**src/rtl/loader_pkg.sv**
```systemverilog
// Shared definitions for the byte-stream program loader: FSM states,
// default frame marker and state classification helpers.
package loader_pkg;

  typedef enum logic [2:0] {
    ST_IDLE,
    ST_LEN,
    ST_HI,
    ST_LO,
    ST_WRITE,
    ST_CHK,
    ST_RELEASE,
    ST_ERROR
  } state_e;

  localparam logic [7:0] DEFAULT_SYNC_BYTE = 8'hA5;

  // States in which a byte may be taken from the source.
  function automatic logic accepts_bytes(input state_e s);
    return !(s == ST_WRITE || s == ST_RELEASE);
  endfunction

  // States in which the loader is waiting for the next byte of a frame.
  function automatic logic inside_frame(input state_e s);
    return (s == ST_LEN || s == ST_HI || s == ST_LO || s == ST_CHK);
  endfunction

endpackage

```
**src/rtl/idle_timer.sv**
```systemverilog
// Counts idle cycles while enabled; expired flags the cycle whose edge
// would bring the idle count to TIMEOUT.
module idle_timer #(
  parameter int TIMEOUT = 1024
) (
  input  logic clk,
  input  logic reset_n,
  input  logic clear,
  input  logic enable,
  output logic expired
);

  localparam int CW = $clog2(TIMEOUT + 1);

  logic [CW-1:0] cnt_q, cnt_d;

  always_comb begin
    cnt_d = cnt_q;
    if (clear) begin
      cnt_d = '0;
    end else if (enable) begin
      cnt_d = cnt_q + CW'(1);
    end
  end

  always_ff @(posedge clk or negedge reset_n) begin
    if (!reset_n) begin
      cnt_q <= '0;
    end else begin
      cnt_q <= cnt_d;
    end
  end

  assign expired = enable && (cnt_q == CW'(TIMEOUT - 1));

endmodule

```
**src/rtl/prog_loader.sv**
```systemverilog
// Frame parser that writes 16-bit words into instruction memory with the CPU
// held, then releases it with a restart pulse once the checksum matches.
module prog_loader
  import loader_pkg::*;
#(
  parameter int         ADDR_W    = 8,
  parameter logic [7:0] SYNC_BYTE = DEFAULT_SYNC_BYTE,
  parameter int         TIMEOUT   = 1024
) (
  input  logic              clk,
  input  logic              reset_n,
  input  logic [7:0]        rx_data,
  input  logic              rx_valid,
  output logic              rx_ready,
  output logic [ADDR_W-1:0] imem_addr,
  output logic [15:0]       imem_wdata,
  output logic              imem_we,
  output logic              cpu_hold,
  output logic              cpu_restart,
  output logic              done,
  output logic              err
);

  state_e            state_q, state_d;
  logic [7:0]        n_q, n_d;
  logic [7:0]        cnt_q, cnt_d;
  logic [7:0]        xor_q, xor_d;
  logic [7:0]        hi_q, hi_d;
  logic [ADDR_W-1:0] addr_q, addr_d;
  logic [15:0]       wdata_q, wdata_d;
  logic              hold_q, hold_d;
  logic              ready_q, ready_d;
  logic              we_q, we_d;
  logic              restart_q, restart_d;
  logic              err_q, err_d;

  logic accept;
  logic timer_clear;
  logic timer_en;
  logic expired;

  assign accept      = rx_valid && ready_q;
  assign timer_en    = inside_frame(state_q);
  assign timer_clear = accept || !timer_en;

  idle_timer #(
    .TIMEOUT (TIMEOUT)
  ) u_idle_timer (
    .clk     (clk),
    .reset_n (reset_n),
    .clear   (timer_clear),
    .enable  (timer_en),
    .expired (expired)
  );

  always_comb begin
    state_d = state_q;
    n_d     = n_q;
    cnt_d   = cnt_q;
    xor_d   = xor_q;
    hi_d    = hi_q;
    addr_d  = addr_q;
    wdata_d = wdata_q;
    hold_d  = hold_q;

    unique case (state_q)
      ST_IDLE, ST_ERROR: begin
        if (accept && rx_data == SYNC_BYTE) begin
          state_d = ST_LEN;
          hold_d  = 1'b1;
        end
      end
      ST_LEN: begin
        if (accept) begin
          if (rx_data == 8'd0) begin
            state_d = ST_ERROR;
          end else begin
            n_d     = rx_data;
            cnt_d   = 8'd0;
            xor_d   = 8'd0;
            addr_d  = '0;
            state_d = ST_HI;
          end
        end else if (expired) begin
          state_d = ST_ERROR;
        end
      end
      ST_HI: begin
        if (accept) begin
          hi_d    = rx_data;
          xor_d   = xor_q ^ rx_data;
          state_d = ST_LO;
        end else if (expired) begin
          state_d = ST_ERROR;
        end
      end
      ST_LO: begin
        if (accept) begin
          wdata_d = {hi_q, rx_data};
          xor_d   = xor_q ^ rx_data;
          state_d = ST_WRITE;
        end else if (expired) begin
          state_d = ST_ERROR;
        end
      end
      ST_WRITE: begin
        addr_d  = addr_q + ADDR_W'(1);
        cnt_d   = cnt_q + 8'd1;
        state_d = (cnt_q + 8'd1 == n_q) ? ST_CHK : ST_HI;
      end
      ST_CHK: begin
        if (accept) begin
          state_d = (rx_data == xor_q) ? ST_RELEASE : ST_ERROR;
        end else if (expired) begin
          state_d = ST_ERROR;
        end
      end
      ST_RELEASE: begin
        state_d = ST_IDLE;
      end
      default: begin
        state_d = ST_IDLE;
      end
    endcase

    // Outputs are registered from the next state so they line up with it.
    if (state_d == ST_RELEASE) begin
      hold_d = 1'b0;
    end
    we_d      = (state_d == ST_WRITE);
    restart_d = (state_d == ST_RELEASE);
    err_d     = (state_d == ST_ERROR);
    ready_d   = accepts_bytes(state_d);
  end

  always_ff @(posedge clk or negedge reset_n) begin
    if (!reset_n) begin
      state_q   <= ST_IDLE;
      n_q       <= 8'd0;
      cnt_q     <= 8'd0;
      xor_q     <= 8'd0;
      hi_q      <= 8'd0;
      addr_q    <= '0;
      wdata_q   <= 16'd0;
      hold_q    <= 1'b0;
      ready_q   <= 1'b0;
      we_q      <= 1'b0;
      restart_q <= 1'b0;
      err_q     <= 1'b0;
    end else begin
      state_q   <= state_d;
      n_q       <= n_d;
      cnt_q     <= cnt_d;
      xor_q     <= xor_d;
      hi_q      <= hi_d;
      addr_q    <= addr_d;
      wdata_q   <= wdata_d;
      hold_q    <= hold_d;
      ready_q   <= ready_d;
      we_q      <= we_d;
      restart_q <= restart_d;
      err_q     <= err_d;
    end
  end

  assign rx_ready    = ready_q;
  assign imem_addr   = addr_q;
  assign imem_wdata  = wdata_q;
  assign imem_we     = we_q;
  assign cpu_hold    = hold_q;
  assign cpu_restart = restart_q;
  assign done        = restart_q;
  assign err         = err_q;

endmodule

```
**config.mk**
```make
export PLATFORM = ihp-sg13g2
export DESIGN_NAME = prog_loader
export DESIGN_NICKNAME = d
export VERILOG_FILES = /design/src/rtl/loader_pkg.sv /design/src/rtl/idle_timer.sv /design/src/rtl/prog_loader.sv
export SDC_FILE = /design/constraint.sdc
export NUM_CORES = 1
export LEC_CHECK = 0
export ABC_AREA = 1
export BUFFER_PORTS_ARGS = -buffer_cell sg13g2_buf_2
export CORE_MARGIN = 20
export CORE_UTILIZATION = 45
export CTS_CLUSTER_SIZE = 5
export DETAILED_ROUTE_END_ITERATION = 16
export GPL_TIMING_DRIVEN = 0
export MAX_ROUTING_LAYER = Metal4
export PLACE_DENSITY_LB_ADDON = 0.15
export SYNTH_ARGS = -nofsm -noshare
export SYNTH_HDL_FRONTEND = slang
export SYNTH_SLANG_ARGS = --single-unit
```
**constraint.sdc**
```tcl
create_clock -name clk -period 4 [get_ports clk]
set_clock_uncertainty 0.05 [all_clocks]
set_input_delay 0.2 -clock clk [delete_from_list [all_inputs] [get_ports clk]]
set_output_delay 0.2 -clock clk [all_outputs]
set_load 0.005 [all_outputs]
```
# Word level (Yosys, flattened, before mapping)
# Index checks and enable logic that the tools add are counted.
# op_classes
n_reduce_logical	25
add_sub_neg	3
mux	21
n_bitwise	2
n_eq_ne	17
# op_table
cell	count
$pmux W8 S2	3
$mux W3	8
$mux W8	3
$mux W11	2
$eq A3 B3 Y1 const B	7
$pmux W3 S7	1
$add A8 B1 Y8 const B	2
$eq A8 B8 Y1	2
$add A11 B1 Y11 const B	1
$eq A11 B10 Y1 const B	1
$reduce_bool A2 Y1	5
$eq A8 B8 Y1 const B	1
$logic_not A8 Y1	1
$xor A8 B8 Y8	1
$eq A3 B2 Y1 const B	2
$reduce_and A2 Y1	3
$reduce_and A3 Y1	2
$logic_or A1 B1 Y1	5
$mux W1	4
$ne A2 B2 Y1 const B	2
$reduce_and A4 Y1	1
$reduce_or A2 Y1	2
$eq A3 B1 Y1 const B	1
$logic_and A1 B1 Y1	3
other kinds (4)	5
# totals
register_bits	75
inputBits	11
out_inout_bits	30
elab_cells	81

# Longest topological paths before layout
# Gate-level depths: netlist (run 1).
# logic_depth
word_depth	11
depth_mapped	20
depth_no_buf	17

# Modules after synthesis
# From an unflattened synthesis (run 1), not the netlist that was laid out.
# hier_totals
hier_cells	448
hier_area_um2	6735.1
# modules_own_cells
mod	area_per_inst_um2	n_inst	seq_area_each_um2	cells_per_inst
prog_loader	5802.5	1	3135.3	389
idle_timer	932.6	1	538.9	59

# Least setup slack after synthesis (run 1)
# No wires, ideal clock.
# synth_path
path_type	register to register
startpoint	reg, netlist name cnt_q[0]
endpoint	reg wdata_q[10] (netlist: imem_wdata[10])
t_required_ns	3.831
path_slack_ns	2.282
path_stages_with_launch	16
period_less_slack_ns	1.718
setup_time_ns	0.119
arrival_ns	1.549
path_cell_list	dfrbpq_1 buf_8 nand3_1 nor2_2 nand3_1 nor2_1 nand2_1 nand2_1 xor2_1 a21oi_1 nor3_2 nand3_1 buf_4 buf_4 nand2_1 nand2_1
# synth_lines
item	line	rtl
end signal: assignment	prog_loader.sv:157	wdata_q <= wdata_d;
end: declaration	prog_loader.sv:30	logic [15:0] wdata_q, wdata_d;

==> results of run 1 <==
logic make-up after synthesis:
| family | count (synthesis) | share of synthesized area |
|---|---|---|
| flops | 75 | 0.556 |
| simple gates | 225 | 0.278 |
| buf+inv | 67 | 0.0651 |
| compound gates | 53 | 0.0728 |
| xor+xnor | 13 | 0.0286 |
per-layer routing:
metal	track usage	share of wire
Metal2	0.161	0.52
Metal3	0.107	0.47
Metal4	0	0.016
Metal5	-	0
sequential cells by signal, summed over array words and instances, names as in the netlist:
signal              cells
imem_wdata             16
u_idle_timer.cnt_q     11
cnt_q                   8
hi_q                    8
imem_addr               8
n_q                     8
xor_q                   8
state_q                 3
cpu_hold                1
cpu_restart             1
err                     1
imem_we                 1
rx_ready                1
worst max-delay path, delay by kind of cell, from the launching register on:
kind / cells / cell delay (ns)
AND/OR/NAND/NOR: 12 / 1.40
buffers and inverters: 4 / 0.55
flip-flops: 1 / 0.20
through the flow:
stage / setup slack, ns / utilization / power, W
after detailed placement: 1.72 / 0.506 / 0.00228
after global placement: 1.93 / 0.492 / 0.00222
after global routing: 1.38 / 0.536 / 0.00293
final: 1.69 / 0.536 / 0.00277
after CTS: 1.70 / 0.536 / 0.00279
after floorplan: 2.28 / - / 0.00199
worst max-delay path by stage:
stage | start | end | slack, ns | cells past startpoint
after floorplan | cnt_q[0]$_DFFE_PN0P_ | imem_wdata[10]$_DFFE_PN0P_ | 2.28 | 15
after global placement | cnt_q[0]$_DFFE_PN0P_ | imem_wdata[9]$_DFFE_PN0P_ | 1.93 | 14
after detailed placement | cnt_q[0]$_DFFE_PN0P_ | imem_wdata[14]$_DFFE_PN0P_ | 1.72 | 18
after CTS | cnt_q[0]$_DFFE_PN0P_ | imem_wdata[12]$_DFFE_PN0P_ | 1.70 | 18
after global routing | u_idle_timer.cnt_q[0]$_DFF_PN0_ | imem_wdata[15]$_DFFE_PN0P_ | 1.38 | 16
final | u_idle_timer.cnt_q[0]$_DFF_PN0_ | imem_wdata[12]$_DFFE_PN0P_ | 1.69 | 16
area by class of cell:
cell class	instances	area (um^2)	share of cell area
inverters	52	283	0.0373
multi-input cells	291	2500	0.330
clock buffers	17	392	0.0516
flip-flops and latches	75	3670	0.484
repair buffers	68	566	0.0746
plain buffers	15	147	0.0194
clock inverters	5	27.2	0.00358
power breakdown:
part | switching [W] | internal [W] | total, W
registers | 0.000107 | 0.00140 | 0.00150
logic | 0.000459 | 0.000302 | 0.000761
clock network | 0.000200 | 0.000305 | 0.000505
synth_stat cells, drive strengths merged:
cell type  count
nand2        112
dfrbpq        75
inv           52
o21ai         43
nor2          42
nand4         23
nand3         20
nor3          16
buf           15
a21oi         10
xor2          10
nand2b         6
nor4           3
xnor2          3
and2           1
and3           1
nor2b          1
==> results by group, run 1 <==
Status
  • Run status: complete, but fails checks
  • Failing checks: max-fanout violations

Drt
  • Total number of vias: 3,033
  • Per-cell routed wire length: 23.1 um
  • First DRT Iteration DRCs: 136
  • Metal2 WL: 6.25 mm
  • Final wirelength: 12.1 mm
  • WL Metal4: 194 um
  • Vias per cell: 5.80
  • First-pass DRT Iterations: 4
  • Routed Antenna Nets: 0
  • DRC violations left: 0
  • Routed wl Metal3: 5.66 mm

Place
  • Final HPWL from detailed placement: 9.33 mm
  • Post-Place Cell Area: 0.00717 mm^2
  • Post-Place Cells: 501
  • GP Congestion: 0.632
  • # port buffers: 40

Setup path
  • CP max stage cell: nor3_1
  • Most common cell on crit path: nand2_1
  • Required time worst endpoint: 4.16 ns
  • WS Path Type: flop to flop
  • Data arrival, critical path: 2.47 ns
  • Origin of the critical flop-to-flop path: u_idle_timer.cnt_q[0]$_DFF_PN0_
  • CP Cell Sequence: nand2_1, nor3_1, nand4_1, nor3_2, nand4_1, nand2_1, nand2_1, nand2_1, nand2_1, nand2_1, buf_2, buf_1, buf_2, buf_1, nand4_1, nand2_1
  • CP Capture Type: flop
  • CP max stage delay: 0.24 ns
  • Worst setup SP type: flop
  • Crit-path max FO: 8
  • Flop-to-flop setup slack: 1.69 ns
  • Reg2reg path depth: 16
  • Reg2reg end: imem_wdata[12]$_DFFE_PN0P_

Clocking
  • Htree depth: 4
  • Clk sinks: 75
  • Worst-path clk slew: 0.03 ns
  • CTS resizes: 0
  • Number of buffers added for setup after CTS: 0
  • Inserted Clock Buffers: 17
  • Clock Tree Buf Depth: 2
  • Latest clock arrival within the worst-skew pair: 0.33 ns
  • CTS Root Cell: buf_4
  • CTS Hold Buffers Added: 0
  • CTS tree: built

Synth
  • Synth area leaders: dfrbpq_1, nand2_1, o21ai_1, nor2_1, inv_1
  • Ys Warns: 1
  • Register area share after synthesis: 0.556
  • Synthesized area per cell: 15.3 um^2
  • Syn_nets: 444
  • Post-synthesis cell type count: 22
  • Post-Synthesis Cells: 433
  • FF+latch count, synth: 75
  • Synth top area share: 0.556
  • Synthesized area: 0.00661 mm^2
  • Area leader, netlist: dfrbpq_1

Final layout
  • Finished Cell Area: 0.00759 mm^2
  • P&R area growth vs syn: 14.9%
  • Filler cell count: 815
  • Most common cell after layout, fill and taps aside: nand2_1
  • Share of cells above drive strength 1: 0.130
  • Commonest non-fill, non-tap cells in the layout: nand2_1, dfrbpq_1, inv_1
  • Finished Layout Cells: 523
  • Final #Nets: 531
  • Ant diodes: 0

STA
  • Max-fanout violation count: 1
  • Min Tclk post-route: 2.31 ns
  • Slew Limit Fails: 0
  • Setup violators final: 0
  • Worst-Margin Slew: 0.341 ns
  • Worst hold slack: 0.0232 ns
  • Final setup TNS: 0 ns
  • Worst slew margin: 0.864
  • Fin crit share: 0.577
  • Hold Vio Cnt, Final: 0
  • Maximum clock frequency: 0.433 GHz
  • RSZ-0062 raised after global routing: false

Job
  • Max-cap check violation count: 0

Die
  • Tap cell count: 0
  • Die X: 161 um
  • Initial Util: 0.466
  • Ports: 41
  • Full die area: 0.0260 mm^2
  • Num rows: 31
  • Height of the die: 161 um
  • Core Area: 0.0142 mm^2

GRT
  • GR Overflow Total: 0
  • Global-route wire length before repair: 19.3 mm
  • Vias in the first global route: 3,145
  • Total track usage: 0.0910
  • Largest net degree at the start of global routing: 17
  • Initial antenna violation count: 0

Worst hold path
  • HP Class: input pin to flop
  • Hold path depth: 3
  • WHS Endpoint: imem_wdata[1]$_DFFE_PN0P_
  • Worst min-delay path startpoint: rx_data[1]

Power
  • Power Dens Cells: 365 mW/mm^2
  • IR drop worst, VDD: 3.61 mV
  • Leakage: 446 nW
Power figures use the tool's default switching activity.
==> inputs of run 2 (changes only) <==
--- a/config.mk
+++ b/config.mk
@@ -5,7 +5,7 @@
 export SDC_FILE = /design/constraint.sdc
 export NUM_CORES = 1
 export LEC_CHECK = 0
-export ABC_AREA = 1
+export ABC_AREA = 0
 export BUFFER_PORTS_ARGS = -buffer_cell sg13g2_buf_2
 export CORE_MARGIN = 20
 export CORE_UTILIZATION = 45
==> constraint.sdc (replaced) <==
create_clock -name clk -period 1.9 [get_ports clk]
set_clock_uncertainty 0.05 [all_clocks]
set_input_delay 0.095 -clock clk [delete_from_list [all_inputs] [get_ports clk]]
set_output_delay 0.095 -clock clk [all_outputs]
set_load 0.005 [all_outputs]
==> run 2 against run 1 <==
Utilization increased by 1.1 points. Critical path depth decreased by 2. Combinational power increased by 87%. Critical endpoint is now imem_addr[2]$_DFFE_PN0P_. Synthesized cell count decreased by 17%. The run still ends with max-fanout violations unresolved. Largest cell class unchanged. First-iteration DRC count decreased by 26%. Critical path type unchanged. Area after synthesis increased by 1.6%.
==> results by group, run 2 <==
Final layout
  • Sequential Area: 0.00367 mm^2 (unchanged)
  • Most common cell after layout, fill and taps aside: dfrbpq_1
  • Share of cells above drive strength 1: 0.182 (+0.0522)
  • Commonest non-fill, non-tap cells in the layout: dfrbpq_1, buf_2, o21ai_1
  • Area of the multi-input gates: 0.00277 mm^2 (+11%)
  • Ant diodes: 0 (unchanged)
  • Filler cell count: 788 (-3.3%)
  • P&R area growth vs syn: 16.2%
  • Final #Nets: 458 (-14%)
  • Max FFs per register: 16 (unchanged)

Clocking
  • Clk sinks: 75 (unchanged)
  • CTS Root Cell: buf_4
  • Clock Tree Buf Depth: 2 (unchanged)
  • CTS tree: built
  • Htree depth: 4 (unchanged)
  • Number of buffers added for setup after CTS: 0 (unchanged)
  • Inserted Clock Buffers: 17 (unchanged)
  • Worst-path clk slew: 0.03 ns (about the same)
  • Latest clock arrival within the worst-skew pair: 0.34 ns (about the same)

GRT
  • Global-route wire length before repair: 18.7 mm (-3.1%)
  • Largest net degree at the start of global routing: 17 (unchanged)
  • Grt peak-use layer: Metal2
  • GR Overflow Total: 0 (unchanged)
  • Total track usage: 0.0888 (-0.00224)
  • Vias in the first global route: 2,875 (-8.6%)
  • Metal4 Usage GRT: 0 (unchanged)
  • Initial antenna violation count: 0 (unchanged)
  • GR Layer Usage Metal3: 0.102 (-0.00500)
  • Metal2 Usage GRT: 0.160 (-0.000906)

Setup path
  • CP max stage delay: 0.18 ns (-0.06 ns)
  • CP max stage cell: dfrbpq_1
  • Worst setup SP type: flop
  • Critical path buffer and inverter count: 7 (+3)
  • Crit-path max FO: 8 (unchanged)
  • Reg2reg path depth: 14 (-2)
  • CP top delay family: buffers and inverters
  • Data arrival, critical path: 1.93 ns (-0.54 ns)
  • Flop-to-flop setup slack: 0.13 ns (-1.56 ns)
  • CP Capture Type: flop
  • Most common cell on crit path: buf_8
  • Origin of the critical flop-to-flop path: state_q[2]$_DFF_PN0_
  • Required time worst endpoint: 2.06 ns (-2.10 ns)
  • CP endpoint: imem_addr[2]$_DFFE_PN0P_
  • CP Cell Sequence: buf_8, buf_2, nor2_2, and2_1, buf_8, buf_4, and2_2, nor2b_2, buf_8, nor2_2, buf_4, buf_2, o21ai_1, o21ai_1
  • Crit. path cell count: 14 (-2)
  • Setup crit start: state_q[2]$_DFF_PN0_
  • WS Path Type: flop to flop
  • Reg2reg end: imem_addr[2]$_DFFE_PN0P_

Synth
  • Synth area leaders: dfrbpq_1, mux2_1, o21ai_1, nor2_1, nand2_1
  • Ys Warns: 1 (unchanged)
  • Register area share after synthesis: 0.547 (-0.00885)
  • Synth top area share: 0.547 (-0.00885)
  • Synthesized area per cell: 18.7 um^2 (+23%)
  • Synthesized area: 0.00672 mm^2 (+1.6%)
  • Most common cell in the synthesized netlist: dfrbpq_1
  • Area leader, netlist: dfrbpq_1
  • Commonest cells post-synth: dfrbpq_1, o21ai_1, mux2_1, nor2_1, nand2_1
  • Post-synthesis cell type count: 34 (+55%)
  • Post-Synthesis Cells: 359 (-17%)
  • FF+latch count, synth: 75 (unchanged)
  • Synth Flop Type: dfrbpq_1
  • Syn_nets: 370 (-17%)

Die
  • Tap cell count: 0 (unchanged)
  • Die X: 162 um (+0.60%)
  • Core Area: 0.0143 mm^2 (+0.79%)
  • Initial Util: 0.470 (+0.00382)
  • Height of the die: 162 um (+0.60%)
  • Num rows: 31 (unchanged)
  • Full die area: 0.0263 mm^2 (+1.2%)
  • Ports: 41 (unchanged)

STA
  • Min Tclk post-route: 1.77 ns (-0.539 ns)
  • Maximum clock frequency: 0.566 GHz (+30%)
  • RSZ-0062 raised after global routing: false
  • Fin crit share: 0.931 (+0.354)
  • Slew Limit Fails: 0 (unchanged)
  • Hold Vio Cnt, Final: 0 (unchanged)
  • Final WS setup: 0.132 ns (-1.56 ns)
  • Worst-Margin Slew: 0.533 ns (+0.192 ns)
  • Worst slew margin: 0.787 (-0.0764)
  • Setup violators final: 0 (unchanged)
  • Max-fanout violation count: 1 (unchanged)

Power
  • Tot Pwr: 0.00575 W (+110%)
  • Power Dens Cells: 737 mW/mm^2 (+100%)
  • Leakage: 450 nW (+1.0%)
  • IR drop worst, VDD: 8.04 mV (+120%)

Place
  • Dpl ws: -0.265 ns (-1.99 ns)
  • Final HPWL from detailed placement: 8.63 mm (-7.5%)
  • # port buffers: 38 (-5.0%)
  • GP Congestion: 0.605 (-4.1%)

Drt
  • Routed Antenna Nets: 0 (unchanged)
  • Per-cell routed wire length: 26.0 um (+12%)
  • First-pass DRT Iterations: 4 (unchanged)
  • First DRT Iteration DRCs: 101 (-26%)
  • Vias per cell: 6.32 (+8.9%)
  • Total number of vias: 2,843 (-6.3%)
  • Final wirelength: 11.7 mm (-3.4%)
  • DRC violations left: 0 (unchanged)

Job
  • Max-cap check violation count: 0 (unchanged)

Worst hold path
  • HP Class: input pin to flop

Status
  • Run status: complete, but fails checks
  • Failing checks: max-fanout violations
run 2: how the worst min path moves through the flow:
| stage | startpoint | end | slack (ns) | depth (start not counted) |
|---|---|---|---|---|
| floorplan | reset_n | cnt_q[0]$_DFFE_PN0P_ | 0.14 | 0 |
| finish | rx_data[2] | xor_q[2]$_DFFE_PN0P_ | 0.02 | 3 |
| global route | rx_data[2] | xor_q[2]$_DFFE_PN0P_ | 0.02 | 3 |
| CTS | rx_data[2] | xor_q[2]$_DFFE_PN0P_ | 0.008 | 3 |
| global placement | cpu_hold$_DFFE_PN0P_ | cpu_hold$_DFFE_PN0P_ | 0.23 | 2 |
| detailed placement | cpu_hold$_DFFE_PN0P_ | cpu_hold$_DFFE_PN0P_ | 0.24 | 2 |
run 2: metal layers:
metal	up-vias	wire, um
Metal5	-	0
Metal1	1484	-
Metal4	0	358
Metal2	1306	5970
Metal3	53	5360
run 2: power by group:
part           switching (W)  total [W]  internal (W)
Clock               0.000426    0.00107      0.000642
Sequential          0.000292    0.00326       0.00297
Combinational       0.000648    0.00142      0.000775
run 2: timing repair:
action,4_1_cts,5_1_grt
endpoints found under the setup margin,17,16
hold buffers,7,0
resized for setup,5,6
endpoints found under the hold margin,28,0
run 2: final cells by class:
class                   count  share of cell area
plain buffers              17              0.0270
clock buffers              17              0.0502
clock inverters             5             0.00349
inverters                  13             0.00907
multi-input cells         254               0.355
flip-flops and latches     75               0.471
repair buffers             69              0.0842
run 2: metrics by stage:
step / hold WS [ns] / instance area, um^2 / cells / utilization / TNS, ns
3_3_place_gp: 0.228 / 7060 / 397 / 0.494 / 0
3_5_place_dp: 0.238 / 7230 / 421 / 0.506 / -2.58
6_report: 0.0171 / 7800 / 450 / 0.546 / 0
4_1_cts: 0.00805 / 7780 / 450 / 0.545 / 0
5_1_grt: 0.0221 / 7800 / 450 / 0.546 / 0
2_1_floorplan: 0.142 / 6720 / 359 / - / 0
run 2: kinds of logic (layout without fill, tap and decap cells):
logic type / after synthesis / in the layout / synth area share
and+or+nand+nor: 130 / 130 / 0.175
DFF: 75 / 75 / 0.547
xor gates and xnor gates: 23 / 23 / 0.0497
muxes: 32 / 32 / 0.0865
buffers and inverters: 30 / 121 / 0.0405
AOI/OAI and AO/OA: 69 / 69 / 0.102
run 2: worst register-to-register path: cells and delay by family, from the launching register on:
family / cells / stage delay [ns]
AO/OA/AOI/OAI: 2 / 0.19
buffers and inverters: 7 / 0.70
flip-flops: 1 / 0.18
AND/OR/NAND/NOR: 5 / 0.53
